## src/rtl/fb_rect_fill_if.sv

```systemverilog
// Command and framebuffer-write bundle for fb_rect_fill.
// The master side issues fill commands and observes the VRAM write port; the slave side is the filler.
interface fb_rect_fill_if #(
    parameter int ADDR_W = 19,
    parameter int DATA_W = 12
) ();
    logic              cmd_valid;
    logic              cmd_ready;
    logic [9:0]        cmd_x;
    logic [8:0]        cmd_y;
    logic [9:0]        cmd_w;
    logic [8:0]        cmd_h;
    logic [DATA_W-1:0] cmd_color;
    logic              busy;
    logic              done;
    logic              we;
    logic [ADDR_W-1:0] addr;
    logic [DATA_W-1:0] dout;

    modport master (
        output cmd_valid, cmd_x, cmd_y, cmd_w, cmd_h, cmd_color,
        input  cmd_ready, busy, done, we, addr, dout
    );

    modport slave (
        input  cmd_valid, cmd_x, cmd_y, cmd_w, cmd_h, cmd_color,
        output cmd_ready, busy, done, we, addr, dout
    );
endinterface

```

## src/rtl/fb_rect_fill.sv

```systemverilog
// Rectangle filler: one command per handshake, one clipped pixel write per clock in raster order.
// The first pixel is registered on the accept edge so the VRAM sees it on the very next edge.
module fb_rect_fill #(
    parameter int WIDTH  = 640,
    parameter int HEIGHT = 480,
    parameter int ADDR_W = 19,
    parameter int DATA_W = 12
) (
    input  logic          clk,
    input  logic          rstn,
    fb_rect_fill_if.slave fb_if
);

    typedef enum logic [1:0] {IDLE, FILL, DONE} state_t;

    state_t            state_q;
    logic [10:0]       x_q, x0_q, xe_q;
    logic [9:0]        y_q, ye_q;
    logic [ADDR_W-1:0] row_base_q;
    logic [ADDR_W-1:0] addr_q;
    logic [DATA_W-1:0] dout_q;
    logic              we_q, done_q, busy_q, ready_q;

    logic [10:0]       cmd_xe_sum, cmd_xe;
    logic [9:0]        cmd_ye_sum, cmd_ye;
    logic              cmd_empty;
    logic [ADDR_W-1:0] cmd_base;

    logic              x_last, y_last;
    logic [10:0]       x_d;
    logic [9:0]        y_d;
    logic [ADDR_W-1:0] row_base_d;

    // Clipped exclusive end coordinates, one bit wider than the fields so the sum cannot wrap.
    always_comb begin
        cmd_xe_sum = {1'b0, fb_if.cmd_x} + {1'b0, fb_if.cmd_w};
        cmd_ye_sum = {1'b0, fb_if.cmd_y} + {1'b0, fb_if.cmd_h};
        cmd_xe     = (cmd_xe_sum > 11'(WIDTH))  ? 11'(WIDTH)  : cmd_xe_sum;
        cmd_ye     = (cmd_ye_sum > 10'(HEIGHT)) ? 10'(HEIGHT) : cmd_ye_sum;
        cmd_empty  = (fb_if.cmd_w == '0) || (fb_if.cmd_h == '0) ||
                     ({1'b0, fb_if.cmd_x} >= 11'(WIDTH)) ||
                     ({1'b0, fb_if.cmd_y} >= 10'(HEIGHT));
        // Constant-coefficient product, only needed once per command for the starting row.
        cmd_base   = ADDR_W'(fb_if.cmd_y) * ADDR_W'(WIDTH);
    end

    // Next raster position; the row base advances by one pitch instead of re-multiplying.
    always_comb begin
        x_last     = (x_q + 11'd1) == xe_q;
        y_last     = (y_q + 10'd1) == ye_q;
        x_d        = x_q + 11'd1;
        y_d        = y_q;
        row_base_d = row_base_q;
        if (x_last) begin
            x_d        = x0_q;
            y_d        = y_q + 10'd1;
            row_base_d = row_base_q + ADDR_W'(WIDTH);
        end
    end

    always_ff @(posedge clk or negedge rstn) begin
        if (!rstn) begin
            state_q    <= IDLE;
            x_q        <= '0;
            x0_q       <= '0;
            xe_q       <= '0;
            y_q        <= '0;
            ye_q       <= '0;
            row_base_q <= '0;
            addr_q     <= '0;
            dout_q     <= '0;
            we_q       <= 1'b0;
            done_q     <= 1'b0;
            busy_q     <= 1'b0;
            ready_q    <= 1'b0;
        end else begin
            case (state_q)
                IDLE: begin
                    if (fb_if.cmd_valid && ready_q) begin
                        ready_q    <= 1'b0;
                        busy_q     <= 1'b1;
                        x_q        <= {1'b0, fb_if.cmd_x};
                        x0_q       <= {1'b0, fb_if.cmd_x};
                        xe_q       <= cmd_xe;
                        y_q        <= {1'b0, fb_if.cmd_y};
                        ye_q       <= cmd_ye;
                        row_base_q <= cmd_base;
                        if (cmd_empty) begin
                            done_q  <= 1'b1;
                            state_q <= DONE;
                        end else begin
                            we_q    <= 1'b1;
                            addr_q  <= cmd_base + ADDR_W'(fb_if.cmd_x);
                            dout_q  <= fb_if.cmd_color;
                            state_q <= FILL;
                        end
                    end else begin
                        ready_q <= 1'b1;
                    end
                end
                FILL: begin
                    // x_q/y_q track the pixel currently on the write port.
                    if (x_last && y_last) begin
                        we_q    <= 1'b0;
                        done_q  <= 1'b1;
                        state_q <= DONE;
                    end else begin
                        x_q        <= x_d;
                        y_q        <= y_d;
                        row_base_q <= row_base_d;
                        addr_q     <= row_base_d + ADDR_W'(x_d);
                    end
                end
                DONE: begin
                    done_q  <= 1'b0;
                    busy_q  <= 1'b0;
                    ready_q <= 1'b1;
                    state_q <= IDLE;
                end
                default: state_q <= IDLE;
            endcase
        end
    end

    assign fb_if.cmd_ready = ready_q;
    assign fb_if.busy      = busy_q;
    assign fb_if.done      = done_q;
    assign fb_if.we        = we_q;
    assign fb_if.addr      = addr_q;
    assign fb_if.dout      = dout_q;

endmodule
```

## src/flat_wrapper.sv

```systemverilog
// flat-port wrapper written by rule: the top's interface ports become plain ports
module fb_rect_fill_flat 
#(
    parameter int WIDTH  = 640,
    parameter int HEIGHT = 480,
    parameter int ADDR_W = 19,
    parameter int DATA_W = 12
)
  (clk, rstn, fb_if_cmd_valid, fb_if_cmd_x, fb_if_cmd_y, fb_if_cmd_w, fb_if_cmd_h, fb_if_cmd_color, fb_if_cmd_ready, fb_if_busy, fb_if_done, fb_if_we, fb_if_addr, fb_if_dout);
  fb_rect_fill_if #(.ADDR_W(ADDR_W), .DATA_W(DATA_W)) fb_if_i ();
  input  logic clk;
  input  logic rstn;
  input wire logic [$bits(fb_if_i.cmd_valid)-1:0] fb_if_cmd_valid;
  input wire logic [$bits(fb_if_i.cmd_x)-1:0] fb_if_cmd_x;
  input wire logic [$bits(fb_if_i.cmd_y)-1:0] fb_if_cmd_y;
  input wire logic [$bits(fb_if_i.cmd_w)-1:0] fb_if_cmd_w;
  input wire logic [$bits(fb_if_i.cmd_h)-1:0] fb_if_cmd_h;
  input wire logic [$bits(fb_if_i.cmd_color)-1:0] fb_if_cmd_color;
  output wire logic [$bits(fb_if_i.cmd_ready)-1:0] fb_if_cmd_ready;
  output wire logic [$bits(fb_if_i.busy)-1:0] fb_if_busy;
  output wire logic [$bits(fb_if_i.done)-1:0] fb_if_done;
  output wire logic [$bits(fb_if_i.we)-1:0] fb_if_we;
  output wire logic [$bits(fb_if_i.addr)-1:0] fb_if_addr;
  output wire logic [$bits(fb_if_i.dout)-1:0] fb_if_dout;
  assign fb_if_i.cmd_valid = fb_if_cmd_valid;
  assign fb_if_i.cmd_x = fb_if_cmd_x;
  assign fb_if_i.cmd_y = fb_if_cmd_y;
  assign fb_if_i.cmd_w = fb_if_cmd_w;
  assign fb_if_i.cmd_h = fb_if_cmd_h;
  assign fb_if_i.cmd_color = fb_if_cmd_color;
  assign fb_if_cmd_ready = fb_if_i.cmd_ready;
  assign fb_if_busy = fb_if_i.busy;
  assign fb_if_done = fb_if_i.done;
  assign fb_if_we = fb_if_i.we;
  assign fb_if_addr = fb_if_i.addr;
  assign fb_if_dout = fb_if_i.dout;
  fb_rect_fill #(.WIDTH(WIDTH), .HEIGHT(HEIGHT), .ADDR_W(ADDR_W), .DATA_W(DATA_W)) u_core (.clk(clk), .rstn(rstn), .fb_if(fb_if_i));
endmodule
```

## config.mk

```make
export PLATFORM = ihp-sg13g2
export DESIGN_NAME = fb_rect_fill_flat
export DESIGN_NICKNAME = d
export VERILOG_FILES = /design/src/rtl/fb_rect_fill_if.sv /design/src/rtl/fb_rect_fill.sv /design/src/flat_wrapper.sv
export SDC_FILE = /design/constraint.sdc
export NUM_CORES = 1
export LEC_CHECK = 0
export BUFFER_PORTS_ARGS = -buffer_cell sg13g2_buf_2
export CORE_MARGIN = 18
export CORE_UTILIZATION = 45
export CTS_CLUSTER_DIAMETER = 60
export CTS_CLUSTER_SIZE = 6
export DETAILED_ROUTE_END_ITERATION = 10
export PLACE_DENSITY_LB_ADDON = 0.1
export SETUP_SLACK_MARGIN = 0.5
export SYNTH_ARGS = -nofsm -noshare
export SYNTH_HDL_FRONTEND = slang
export SYNTH_SLANG_ARGS = --single-unit
export TNS_END_PERCENT = 5
```

## constraint.sdc

```tcl
create_clock -name clk -period 2.74 [get_ports clk]
set_input_delay 0.548 -clock clk [delete_from_list [all_inputs] [get_ports clk]]
set_output_delay 0.548 -clock clk [all_outputs]
set_load 0.01 [all_outputs]
```

=== After elaboration in Yosys (flattened, before gate mapping) ===
Cells that the tools add are included.

* Flip-flop bits (word level): 108
* Input port bits: 53
* Output and inout bits: 35
* Word-level logic and storage cells: 90

* Add/sub/neg operators: 7
* $mul: 1
* $lt $le $gt $ge: 4
* Equal/unequal tests: 10
* Multiplexer cells: 34
* Bitwise gates (word level): 1
* Reduce and logical (&&, ||, !) cells: 20

{| class="wikitable"
|+ Operator list
! kind !! count
|-
| two-way mux 19 bit || 6
|-
| case mux 19 bit (2 select lines) || 2
|-
| two-way mux 11 bit || 4
|-
| two-way mux 10 bit || 4
|-
| case mux 11 bit (2 select lines) || 1
|-
| case mux 10 bit (2 select lines) || 1
|-
| adder 19 x 10 -> 19 bit || 1
|-
| adder 19 x 10 -> 19 bit, second input constant || 1
|-
| adder 19 x 11 -> 19 bit || 1
|-
| AND reduction 4 bit || 4
|-
| multiplier 9 x 3 -> 12 bit, second input constant || 1
|-
| adder 10 x 10 -> 11 bit || 1
|-
| adder 11 x 1 -> 11 bit, second input constant || 1
|-
| == test 11 bit || 1
|-
| greater-than comparator 11 x 10 -> 1 bit, second input constant || 1
|-
| adder 10 x 1 -> 10 bit, second input constant || 1
|-
| adder 9 x 9 -> 10 bit || 1
|-
| == test 10 bit || 1
|-
| greater-or-equal comparator 10 bit, second input constant || 1
|-
| greater-than comparator 10 x 9 -> 1 bit, second input constant || 1
|-
| logical NOT 10 bit || 1
|-
| greater-or-equal comparator 9 bit, second input constant || 1
|-
| logical NOT 9 bit || 1
|-
| two-way mux 1 bit || 8
|-
| other kinds (16) || 31
|}

=== Logic depth before layout (Yosys ltp) ===
Gate-level depths: netlist (run 1).

* Depth after elaboration: 7
* Depth in mapped cells: 15

=== Worst setup path before layout (run 1) ===
OpenSTA, ideal clock, no wires.

* Path type: input port to flip-flop
* Start: input port fb_if_cmd_y[0]
* End: register u_core.ye_q[6]
* Setup time: 118 ps
* Data arrival time: 2077 ps
* Path slack: 545 ps
* Cell stages on the path: 11
* Cell sequence: buf_2 nand3_1 a21o_1 a221oi_1 buf_1 nor4_1 or4_1 o21ai_1 a21oi_1 nor4_2 a21o_1

* Word-level cells in the longest chain between the ends: 3

{| class="wikitable"
|+ RTL lines
! element !! RTL line !! RTL
|-
| start, declared || flat_wrapper.sv:15 || <nowiki>input wire logic [$bits(fb_if_i.cmd_y)-1:0] fb_if_cmd_y;</nowiki>
|-
| adder 9 x 9 -> 10 bit * || fb_rect_fill.sv:37 || <nowiki>cmd_ye_sum = {1'b0, fb_if.cmd_y} + {1'b0, fb_if.cmd_h};</nowiki>
|-
| greater-than comparator 10 x 9 -> 1 bit || fb_rect_fill.sv:39 || <nowiki>cmd_ye = (cmd_ye_sum > 10'(HEIGHT)) ? 10'(HEIGHT) : cmd_ye_sum;</nowiki>
|-
| two-way mux 10 bit * || fb_rect_fill.sv:39 ||
|-
| end signal, assigned || fb_rect_fill.sv:86 || <nowiki>ye_q <= cmd_ye;</nowiki>
|-
| end, declared || fb_rect_fill.sv:18 || <nowiki>logic [9:0] y_q, ye_q;</nowiki>
|}

Every way passes the cells marked *; elsewhere a longest branch is shown, timed or not.
A chain may end at the register's enable or synchronous reset.

=== Worst setup path in the final report (run 1) ===
* Start: register u_core.x_q[0]
* End: register u_core.addr_q[16] (netlist: u_core.fb_if.addr[16])

* Word-level cells in the longest chain between the ends: 6
* Elaborated cells between the ends (all ways): 10

{| class="wikitable"
|+ RTL lines
! element !! RTL line !! RTL
|-
| start, declared || fb_rect_fill.sv:17 || <nowiki>logic [10:0] x_q, x0_q, xe_q;</nowiki>
|-
| start signal, assigned || fb_rect_fill.sv:82 || <nowiki>x_q <= {1'b0, fb_if.cmd_x};</nowiki>
|-
| adder 11 x 1 -> 11 bit * || fb_rect_fill.sv:49, fb_rect_fill.sv:51 ||
|-
| == test 11 bit || fb_rect_fill.sv:49 || <nowiki>x_last = (x_q + 11'd1) == xe_q;</nowiki>
|-
| two-way mux 19 bit or two-way mux 11 bit (tied branches) || fb_rect_fill.sv:54 || <nowiki>if (x_last) begin</nowiki>
|-
| adder 19 x 11 -> 19 bit || fb_rect_fill.sv:111 || <nowiki>addr_q <= row_base_d + ADDR_W'(x_d);</nowiki>
|-
| two-way mux 19 bit || fb_rect_fill.sv:103 || <nowiki>if (x_last && y_last) begin</nowiki>
|-
| case mux 19 bit (2 select lines) || fb_rect_fill.sv:77 || <nowiki>case (state_q)</nowiki>
|-
| end signal, assigned || fb_rect_fill.sv:93 || <nowiki>addr_q <= cmd_base + ADDR_W'(fb_if.cmd_x);</nowiki>
|-
| end signal, assigned || fb_rect_fill.sv:111 ||
|-
| end, declared || fb_rect_fill.sv:20 || <nowiki>logic [ADDR_W-1:0] addr_q;</nowiki>
|}

Every way passes the cells marked *; elsewhere a longest branch is shown, timed or not. The select of a mux whose other input is x is not followed.

==> results.sh, run 1 <==
export IMPL_power_ir_vdd_worst_uv=5350
export IMPL_core_rowCount=47
export IMPL_share_of_total_power_in_combinational_logic=0.400
export IMPL_grt_overflow_total=0
export IMPL_total_number_of_vias=7339
export IMPL_final_setup_skew_ns=0.0114
export IMPL_first_global_vias=7558
export IMPL_holdBufCountCts=0
export IMPL_required_ns=2.92
export IMPL_slew_headroom=0.818
export IMPL_syn_cell_area_um2=14400
export IMPL_sw_frac_of_total=0.322
export IMPL_setup_slack_ns=0.577
export IMPL_finalNetCount=1202
export IMPL_p_sw_mw=2.50
export IMPL_detailroute_wirelength_metal4_um=381
export IMPL_route_final_wire_length_um=30200
export IMPL_p_int_mw=5.25
export IMPL_die_width_um=215
export IMPL_worst_endpoint_arrival_ns=2.34
export IMPL_drive_above_1_share=0.128
export IMPL_wl_per_cell_um=26.1
export IMPL_first_pass_grt_wire_length_um=48100
export IMPL_num_antenna_cells=0
export IMPL_maxCapViolCount=0
export IMPL_tns_ns=0
export IMPL_clock_latency_ns=0.31
export IMPL_cts_tree="done"
export IMPL_clock_tree_buffer_depth=2
export IMPL_placed_cell_area_um2=15000
export IMPL_flow_area_growth_from_synthesis_pct=11.1
export IMPL_die_outline_area_um2=46300
export IMPL_status="finished, violations left"
export IMPL_power_total_mw=7.76
export IMPL_final_hold_viol_count=0
export IMPL_seq_power_share=0.425
export IMPL_number_of_buffer_cells_added_on_primary_ports=87
export IMPL_drv_slew=0
export IMPL_finalHoldWorstSlack_ns=0.281
export IMPL_synth_lib_cells_used_distinct=34
export IMPL_num_tap_cells=0
export IMPL_core_um2=31700
export IMPL_post_synth_inst_count=1034
export IMPL_h_tree_lvls=4
export IMPL_flip_flop_and_latch_count_after_synthesis=99
export IMPL_worst_pin_slew_ns=0.457
export IMPL_period_share=0.789
export IMPL_postSynth_topFlopCell="sg13g2_dfrbpq_1"
export IMPL_final_cell_area_um2=16100
export IMPL_viasPerCell=6.33
export IMPL_rsz0062_at_grt="yes"
export IMPL_leakage_nw=1060
export IMPL_fmax_mhz=462
export IMPL_postSynthAreaPerCell_um2=14.0
export IMPL_setup_worst_path_class="flop to flop"
export IMPL_clockPowerShare=0.174
export IMPL_cts_root_buffer="sg13g2_buf_8"
export IMPL_drt_initial_drc_count=378
export IMPL_startpoint_type="flop"
export IMPL_routedLengthmetal2_um=14800
export IMPL_floorplan_initialDensity=0.455
export IMPL_metal3_length_um=15000
export IMPL_die_h_um=215
export IMPL_cts_num_sinks=99
export IMPL_first_pass_iters=4
export IMPL_initial_antenna_violation_count=0
export IMPL_pin_count_of_the_biggest_net_entering_global_routing=17
export IMPL_mostFrequentLayoutCell="sg13g2_buf_2"
export IMPL_ios=88
export IMPL_cts_buf_count=17
export IMPL_period_minus_slack_ns=2.16
export IMPL_crit_fanout=7
export IMPL_setup_violations_final=0
export IMPL_end_kind="flop"
export IMPL_clock_transition_at_the_registers_of_the_reported_paths_ns=0.03
export IMPL_number_of_max_fanout_violations_in_the_final_report=1
export IMPL_timing_hold_worst_class="flop to flop"
export IMPL_synth_seq_area_share=0.336
export IMPL_dp_slack_ns=0.0489
export IMPL_failed_checks="fanout limit"
export IMPL_synthesis_yosys_warnings=1
export IMPL_groute_usage_overall=0.0879
export IMPL_drt_antenna_violating_nets=0
export IMPL_pwr_per_cell_area_nw_per_um2=483
export IMPL_syn_nets=1087
export IMPL_detailed_place_hpwl_um=23800
export IMPL_layout_cells_most_common_list="sg13g2_buf_2, sg13g2_o21ai_1, sg13g2_dfrbpq_1, sg13g2_nand2_1, sg13g2_buf_1"
export IMPL_gp_routability_congestion=0.488
export IMPL_detail_route_drc_violations=0
registers in the layout (all words and copies together), names as in the netlist:
signal,cells
u_core.x0_q,10
u_core.x_q,11
u_core.fb_if.dout,12
u_core.fb_if.cmd_ready,1
u_core.state_q,2
u_core.y_q,10
u_core.fb_if.we,1
u_core.fb_if.done,1
u_core.row_base_q,12
u_core.ye_q,9
u_core.fb_if.addr,19
u_core.xe_q,10
u_core.fb_if.busy,1
critical path: stages (launching register included):
cell	delay [ns]
sg13g2_dfrbpq_2	0.22
sg13g2_buf_8	0.09
sg13g2_and4_2	0.22
sg13g2_xnor2_1	0.11
sg13g2_nand4_1	0.14
sg13g2_a221oi_1	0.15
sg13g2_buf_2	0.13
sg13g2_buf_1	0.10
sg13g2_nand4_1	0.14
sg13g2_o21ai_1	0.13
sg13g2_buf_2	0.13
sg13g2_buf_2	0.12
sg13g2_buf_2	0.13
sg13g2_nor2_1	0.05
sg13g2_a22oi_1	0.08
sg13g2_nand4_1	0.11
through the flow:
| step | cells | util |
|---|---|---|
| 6_report | 1160 | 0.506 |
| 4_1_cts | 1146 | 0.500 |
| 2_1_floorplan | 1034 | - |
| 3_3_place_gp | 1105 | 0.472 |
| 3_5_place_dp | 1105 | 0.472 |
| 5_1_grt | 1160 | 0.506 |
cells in the mapped netlist (15+ instances only):
| master | n | share of area |
|---|---|---|
| sg13g2_a21o_1 | 21 | 0.018 |
| sg13g2_a21oi_1 | 69 | 0.043 |
| sg13g2_a221oi_1 | 16 | 0.016 |
| sg13g2_a22oi_1 | 37 | 0.028 |
| sg13g2_and2_1 | 17 | 0.011 |
| sg13g2_buf_1 | 77 | 0.039 |
| sg13g2_buf_2 | 20 | 0.013 |
| sg13g2_dfrbpq_1 | 99 | 0.34 |
| sg13g2_inv_1 | 40 | 0.015 |
| sg13g2_mux2_1 | 64 | 0.080 |
| sg13g2_nand2_1 | 94 | 0.047 |
| sg13g2_nand2b_1 | 20 | 0.013 |
| sg13g2_nand3_1 | 37 | 0.023 |
| sg13g2_nand4_1 | 19 | 0.014 |
| sg13g2_nor2_1 | 76 | 0.038 |
| sg13g2_nor2b_1 | 15 | 0.0094 |
| sg13g2_nor3_1 | 26 | 0.016 |
| sg13g2_nor4_1 | 16 | 0.012 |
| sg13g2_o21ai_1 | 107 | 0.067 |
| sg13g2_or2_1 | 15 | 0.0094 |
| sg13g2_xnor2_1 | 60 | 0.060 |
| sg13g2_xor2_1 | 24 | 0.024 |
per-layer routing:
layer | part of all wire | vias up | track usage
Metal3 | 0.50 | 72 | 0.157
Metal5 | 0 | - | 0
Metal4 | 0.013 | 0 | 0
Metal1 | - | 3902 | -
Metal2 | 0.49 | 3365 | 0.198
kinds of logic (layout without fill, tap and decap cells):
group | count (synthesis) | after routing | share of synthesized area
XOR/XNOR | 84 | 84 | 0.0844
multiplexers | 64 | 64 | 0.0804
buffers and inverters | 152 | 278 | 0.0840
flip-flops | 99 | 99 | 0.336
AND/OR/NAND/NOR | 384 | 384 | 0.242
AO/OA/AOI/OAI | 251 | 251 | 0.174
power groups by stage:
stage	Sequential, mW	Clock (mW)	Combinational [mW]
floorplan	3.16	0	2.39
global placement	3.32	0	2.96
detailed placement	3.33	0	2.97
CTS	3.31	1.38	3.02
global route	3.38	1.43	3.46
finish	3.30	1.35	3.10
cell type report:
type                            instances  area, um2
Clock buffer                           17        749
Sequential cell                        99       4860
Inverter                               41        225
Fill cell                            1912      15700
Multi-Input combinational cell        783       8400
Timing Repair Buffer                  207       1750
Clock inverter                         13       70.8
what timing repair did:
action / CTS / global route
gates cloned: 0 / 0
setup buffers: 11 / 14
pin swaps: 5 / 10
gates resized for setup: 4 / 14
endpoints found under the setup margin: 55 / 63
path summary, 6_finish.rpt:
kind | startpoint | endpoint | slack (ns) | depth (start not counted)
worst max-delay path | u_core.x_q[0]$_DFFE_PN0P_ | u_core.fb_if.addr[16]$_DFFE_PN0P_ | 0.58 | 15
worst min-delay path | u_core.fb_if.addr[10]$_DFFE_PN0P_ | u_core.fb_if.addr[10]$_DFFE_PN0P_ | 0.28 | 2
worst max register to register | u_core.x_q[0]$_DFFE_PN0P_ | u_core.fb_if.addr[16]$_DFFE_PN0P_ | 0.58 | 15
worst min register to register | u_core.fb_if.addr[10]$_DFFE_PN0P_ | u_core.fb_if.addr[10]$_DFFE_PN0P_ | 0.28 | 2
max in group asynchronous | rstn | u_core.y_q[5]$_DFFE_PN0P_ | 1.52 | 4
min in group asynchronous | rstn | u_core.x0_q[1]$_DFFE_PN0P_ | 0.46 | 1
(Power assumes the default switching activity.)
==> inputs of run 2 (changes only) <==
clock period = 2.2 ns   (was 2.74 ns; I/O delays follow)
==> results.sh, run 2 (synthesis results as in run 1) <==
export IMPL_status="finished, violations left"
export IMPL_failed_checks="fanout limit"
export IMPL_groute_usage_overall=0.0894
export IMPL_startpoint_type="flop"
export IMPL_cts_buf_count=17
export IMPL_p_sw_mw=3.19
export IMPL_cts_tree="done"
export IMPL_end_kind="flop"
export IMPL_mostFrequentLayoutCell="sg13g2_buf_1"
export IMPL_required_ns=2.39
export IMPL_pwr_per_cell_area_nw_per_um2=597
export IMPL_pin_count_of_the_biggest_net_entering_global_routing=17
export IMPL_clock_tree_buffer_depth=2
export IMPL_final_hold_viol_count=0
export IMPL_flow_area_growth_from_synthesis_pct=14.7
export IMPL_clockPowerShare=0.170
export IMPL_leakage_nw=1030
export IMPL_core_rowCount=47
export IMPL_number_of_max_fanout_violations_in_the_final_report=1
export IMPL_maxCapViolCount=0
export IMPL_gp_routability_congestion=0.488
export IMPL_sw_frac_of_total=0.323
export IMPL_route_final_wire_length_um=30700
export IMPL_setup_violations_final=0
export IMPL_drv_slew=0
export IMPL_finalNetCount=1253
export IMPL_crit_path_cells="nand4_1 -> buf_2 -> nor2_2 -> mux2_1 -> a221oi_1 -> buf_2 -> and3_2 -> mux2_1 -> a221oi_1 -> buf_2 -> mux2_1 -> a21o_1"
export IMPL_path_buf_inv=3
export IMPL_holdBufCountCts=0
export IMPL_worst_endpoint_arrival_ns=2.16
export IMPL_slew_headroom=0.845
export IMPL_h_tree_lvls=4
export IMPL_first_pass_iters=5
export IMPL_core_um2=31700
export IMPL_cts_num_sinks=99
export IMPL_clock_latency_ns=0.31
export IMPL_power_ir_vdd_worst_uv=12800
export IMPL_area_sequential_um2=4860
export IMPL_timing_hold_worst_class="flop to flop"
export IMPL_p_int_mw=6.70
export IMPL_share_of_total_power_in_combinational_logic=0.416
export IMPL_layout_cells_most_common_list="sg13g2_buf_1, sg13g2_o21ai_1, sg13g2_buf_2, sg13g2_nand2_1, sg13g2_dfrbpq_1"
export IMPL_period_share=0.897
export IMPL_clock_transition_at_the_registers_of_the_reported_paths_ns=0.03
export IMPL_die_h_um=215
export IMPL_number_of_buffer_cells_added_on_primary_ports=87
export IMPL_fmax_mhz=507
export IMPL_detail_route_drc_violations=0
export IMPL_drive_above_1_share=0.133
export IMPL_grt_overflow_total=0
export IMPL_final_setup_skew_ns=0.00574
export IMPL_period_minus_slack_ns=1.97
export IMPL_critical_path_max_stage_delay_ns=0.22
export IMPL_die_width_um=215
export IMPL_largest_reg_flops=19
export IMPL_first_global_vias=7776
export IMPL_initial_antenna_violation_count=0
export IMPL_finalHoldWorstSlack_ns=0.284
export IMPL_worst_pin_slew_ns=0.388
export IMPL_num_tap_cells=0
export IMPL_detailed_place_hpwl_um=24700
export IMPL_total_number_of_vias=7520
export IMPL_floorplan_initialDensity=0.455
export IMPL_drt_initial_drc_count=412
export IMPL_critical_path_slowest_cell="sg13g2_dfrbpq_2"
export IMPL_crit_fanout=7
export IMPL_area_of_combinational_cells_with_multiple_inputs_um2=8440
export IMPL_nFillCells=1889
export IMPL_seq_power_share=0.415
export IMPL_cts_root_buffer="sg13g2_buf_8"
export IMPL_setup_worst_path_class="flop to flop"
export IMPL_timing_critical_path_max_delay_family="multiplexers"
export IMPL_wl_per_cell_um=25.3
export IMPL_placed_cell_area_um2=15500
export IMPL_first_pass_grt_wire_length_um=48700
export IMPL_drt_antenna_violating_nets=0
export IMPL_ios=88
export IMPL_rsz0062_at_grt="yes"
export IMPL_final_cell_area_um2=16600
export IMPL_num_antenna_cells=0
export IMPL_die_outline_area_um2=46300
export IMPL_viasPerCell=6.21
==> run 2: worst min-delay path, cell delays in order (launching register included) <==
cell	delay, ns
sg13g2_dfrbpq_1	0.18
sg13g2_nand2_1	0.04
sg13g2_o21ai_1	0.04
==> run 2: path summary, 6_finish.rpt <==
kind | startpoint | end | slack [ns] | cells past startpoint
hold reg to reg | u_core.fb_if.addr[10]$_DFFE_PN0P_ | u_core.fb_if.addr[10]$_DFFE_PN0P_ | 0.28 | 2
hold / removal | u_core.fb_if.addr[10]$_DFFE_PN0P_ | u_core.fb_if.addr[10]$_DFFE_PN0P_ | 0.28 | 2
max in group asynchronous | rstn | u_core.fb_if.dout[2]$_DFFE_PN0P_ | 1.23 | 3
min in group asynchronous | rstn | u_core.xe_q[3]$_DFFE_PN0P_ | 0.38 | 1
setup reg to reg | u_core.x_q[0]$_DFFE_PN0P_ | u_core.fb_if.addr[14]$_DFFE_PN0P_ | 0.23 | 12
setup / recovery | u_core.x_q[0]$_DFFE_PN0P_ | u_core.fb_if.addr[14]$_DFFE_PN0P_ | 0.23 | 12
==> run 2: area by class of cell <==
cell class              instances  share of cell area
multi-input cells             783               0.509
flip-flops and latches         99               0.293
repair buffers                258               0.134
clock buffers                  17              0.0452
inverters                      41              0.0137
clock inverters                13             0.00427
==> run 2: timing repair <==
action	CTS	global route
cloned	0	0
pin swaps	17	13
endpoints found under the setup margin	73	81
gates resized for setup	19	3
setup buffers	24	1
==> run 2: per-layer routing <==
| metal | vias up | global-route usage | wire length [um] |
|---|---|---|---|
| Metal1 | 4007 | - | - |
| Metal2 | 3384 | 0.201 | 14600 |
| Metal5 | - | 0.000687 | 66 |
| Metal4 | 2 | 0.0000956 | 715 |
| Metal3 | 127 | 0.159 | 15300 |
==> run 2: power groups by stage <==
| stage | combinational (mW) | sequential, mW | clock [mW] |
|---|---|---|---|
| after global placement | 3.90 | 4.11 | 0 |
| after CTS | 4.09 | 4.10 | 1.71 |
| after floorplan | 2.99 | 3.93 | 0 |
| after detailed placement | 3.92 | 4.12 | 0 |
| final | 4.11 | 4.10 | 1.68 |
| after global routing | 4.57 | 4.19 | 1.78 |
==> run 2: through the flow <==
| stage | setup TNS (ns) | utilization | worst slack, ns | total power [mW] | std cells |
|---|---|---|---|---|---|
| after floorplan | 0 | - | 0.140 | 6.92 | 1034 |
| after global placement | 0 | 0.487 | 0.00959 | 8.00 | 1156 |
| after detailed placement | -0.0657 | 0.487 | -0.0143 | 8.03 | 1156 |
| after CTS | 0 | 0.522 | 0.291 | 9.91 | 1210 |
| after global routing | 0 | 0.522 | 0.109 | 10.5 | 1211 |
| final | 0 | 0.522 | 0.228 | 9.89 | 1211 |
==> inputs of run 3 (changes only) <==
PLACE_DENSITY_LB_ADDON = 0.05   (was 0.1)
==> results.sh, run 3 (synthesis results as in run 1) <==
export IMPL_floorplan_initialDensity=0.455
export IMPL_core_rowCount=47
export IMPL_wl_per_cell_um=25.6
export IMPL_drv_slew=0
export IMPL_failed_checks="fanout limit"
export IMPL_route_final_wire_length_um=31500
export IMPL_h_tree_lvls=4
export IMPL_dp_cells=1155
export IMPL_maxCapViolCount=0
export IMPL_post_layout_nonfiller_instances=1230
export IMPL_total_number_of_vias=7682
export IMPL_pin_count_of_the_biggest_net_entering_global_routing=17
export IMPL_number_of_cells_on_the_worst_reg_to_reg_path=20
export IMPL_tns_ns=0
export IMPL_placed_cell_area_um2=15400
export IMPL_number_of_max_fanout_violations_in_the_final_report=1
export IMPL_viasPerCell=6.25
export IMPL_leakage_nw=1010
export IMPL_worstHoldStart="u_core.fb_if.addr[10]$_DFFE_PN0P_"
export IMPL_grt_overflow_total=0
export IMPL_cts_num_sinks=99
export IMPL_pwr_per_cell_area_nw_per_um2=597
export IMPL_drive_above_1_share=0.146
export IMPL_ios=88
export IMPL_clock_latency_ns=0.31
export IMPL_clockPowerShare=0.168
export IMPL_final_setup_skew_ns=0.0138
export IMPL_worst_pin_slew_ns=0.397
export IMPL_number_of_buffer_cells_added_on_primary_ports=87
export IMPL_period_share=0.915
export IMPL_regToRegStartpoint="u_core.x_q[2]$_DFFE_PN0P_"
export IMPL_power_ir_vdd_worst_uv=23700
export IMPL_first_pass_grt_wire_length_um=50000
export IMPL_num_tap_cells=0
export IMPL_p_sw_mw=3.25
export IMPL_initial_antenna_violation_count=0
export IMPL_worst_endpoint_arrival_ns=2.18
export IMPL_nFillCells=1898
export IMPL_min_path_cells=2
export IMPL_flow_area_growth_from_synthesis_pct=16.9
export IMPL_detailroute_wirelength_metal4_um=698
export IMPL_cts_buf_count=17
export IMPL_setup_worst_path_class="flop to flop"
export IMPL_required_ns=2.37
export IMPL_cts_tree="done"
export IMPL_worst_setup_sp="u_core.x_q[2]$_DFFE_PN0P_"
export IMPL_p_int_mw=6.83
export IMPL_setup_violations_final=0
export IMPL_status="finished, violations left"
export IMPL_sw_frac_of_total=0.323
export IMPL_slew_headroom=0.842
export IMPL_core_um2=31700
export IMPL_final_hold_viol_count=0
export IMPL_gp_routability_congestion=0.489
export IMPL_fmax_mhz=497
export IMPL_final_cell_area_um2=16900
export IMPL_rsz0062_at_grt="yes"
export IMPL_area_sequential_um2=4860
export IMPL_routedLengthmetal2_um=15500
export IMPL_cts_root_buffer="sg13g2_buf_8"
export IMPL_metal3_length_um=15300
export IMPL_first_pass_iters=4
export IMPL_crit_fanout=5
export IMPL_area_of_combinational_cells_with_multiple_inputs_um2=8460
export IMPL_seq_power_share=0.405
export IMPL_layout_cells_most_common_list="sg13g2_buf_1, sg13g2_buf_2, sg13g2_o21ai_1, sg13g2_dfrbpq_1, sg13g2_nand2_1"
export IMPL_timing_hold_worst_class="flop to flop"
export IMPL_startpoint_type="flop"
export IMPL_die_h_um=215
export IMPL_period_minus_slack_ns=2.01
export IMPL_detail_route_drc_violations=0
export IMPL_clock_tree_buffer_depth=2
export IMPL_drt_initial_drc_count=324
export IMPL_clock_transition_at_the_registers_of_the_reported_paths_ns=0.03
export IMPL_mostFrequentLayoutCell="sg13g2_buf_1"
export IMPL_detailed_place_hpwl_um=24400
export IMPL_end_kind="flop"
export IMPL_power_total_mw=10.1
export IMPL_die_width_um=215
export IMPL_finalNetCount=1272
export IMPL_groute_usage_overall=0.0921
export IMPL_largest_reg_flops=19
export IMPL_share_of_total_power_in_combinational_logic=0.427
export IMPL_first_global_vias=7864
export IMPL_drt_antenna_violating_nets=0
export IMPL_num_antenna_cells=0
export IMPL_die_outline_area_um2=46300
run 3: cell count changes in the layout (fill, tap and decap cells not counted), sizes merged:
| cell | previous run | this run |
|---|---|---|
| buf | 275 | 294 |
run 3: what timing repair did:
| action | in CTS | in global routing |
|---|---|---|
| setup endpoints to repair | 82 | 82 |
| endpoints found under the hold margin | 0 | 0 |
| gates resized for setup | 25 | 25 |
| hold buffers | 0 | 0 |
| cloned | 0 | 0 |
| setup buffers | 33 | 12 |
| pin swaps | 18 | 17 |
run 3: area by class of cell:
class                           instances  share of cell area
Clock buffer                           17              0.0444
Clock inverter                         13             0.00419
Inverter                               41              0.0141
Multi-Input combinational cell        783               0.501
Sequential cell                        99               0.288
Timing Repair Buffer                  277               0.148
run 3: worst max-delay path, stage by stage (launching register included):
cell and delay [ns]:
sg13g2_dfrbpq_2 0.20, sg13g2_nand4_1 0.11, sg13g2_buf_2 0.12, sg13g2_nor2_2 0.07, sg13g2_buf_1 0.07, sg13g2_buf_1 0.06
sg13g2_buf_1 0.06, sg13g2_buf_1 0.08, sg13g2_buf_1 0.07, sg13g2_buf_1 0.07, sg13g2_buf_1 0.08, sg13g2_buf_1 0.07
sg13g2_buf_1 0.07, sg13g2_buf_2 0.09, sg13g2_a21o_1 0.11, sg13g2_o21ai_1 0.06, sg13g2_xor2_1 0.11, sg13g2_mux2_1 0.13
sg13g2_xnor2_1 0.09, sg13g2_nand2_1 0.07, sg13g2_a22oi_1 0.09
run 3: worst paths after layout:
check,slack (ns),end
worst max-delay path,0.19,u_core.fb_if.addr[8]$_DFFE_PN0P_
worst min-delay path,0.28,u_core.fb_if.addr[10]$_DFFE_PN0P_
worst max register to register,0.19,u_core.fb_if.addr[8]$_DFFE_PN0P_
worst min register to register,0.28,u_core.fb_if.addr[10]$_DFFE_PN0P_
max in group asynchronous,1.21,u_core.fb_if.addr[1]$_DFFE_PN0P_
min in group asynchronous,0.37,u_core.state_q[0]$_DFFE_PN0P_
run 3: power by group through the flow:
stage | registers (mW) | clock network, mW | logic, mW
6_report | 4.09 | 1.69 | 4.31
3_3_place_gp | 4.10 | 0 | 3.93
5_1_grt | 4.18 | 1.79 | 4.76
3_5_place_dp | 4.10 | 0 | 3.93
2_1_floorplan | 3.93 | 0 | 2.99
4_1_cts | 4.09 | 1.72 | 4.12
run 3: stage by stage:
step           utilization  hold WS [ns]  setup slack, ns
2_1_floorplan            -         0.270            0.140
3_3_place_gp         0.486         0.287          -0.0402
3_5_place_dp         0.486         0.277          -0.0564
4_1_cts              0.524         0.287            0.230
5_1_grt              0.532         0.273           0.0279
6_report             0.532         0.284            0.186
run 3: per-layer routing:
metal,vias to the layer above,track usage,share of wire
Metal5,-,0,0.0012
Metal4,5,0,0.022
Metal3,133,0.163,0.49
Metal2,3500,0.210,0.49
Metal1,4044,-,-
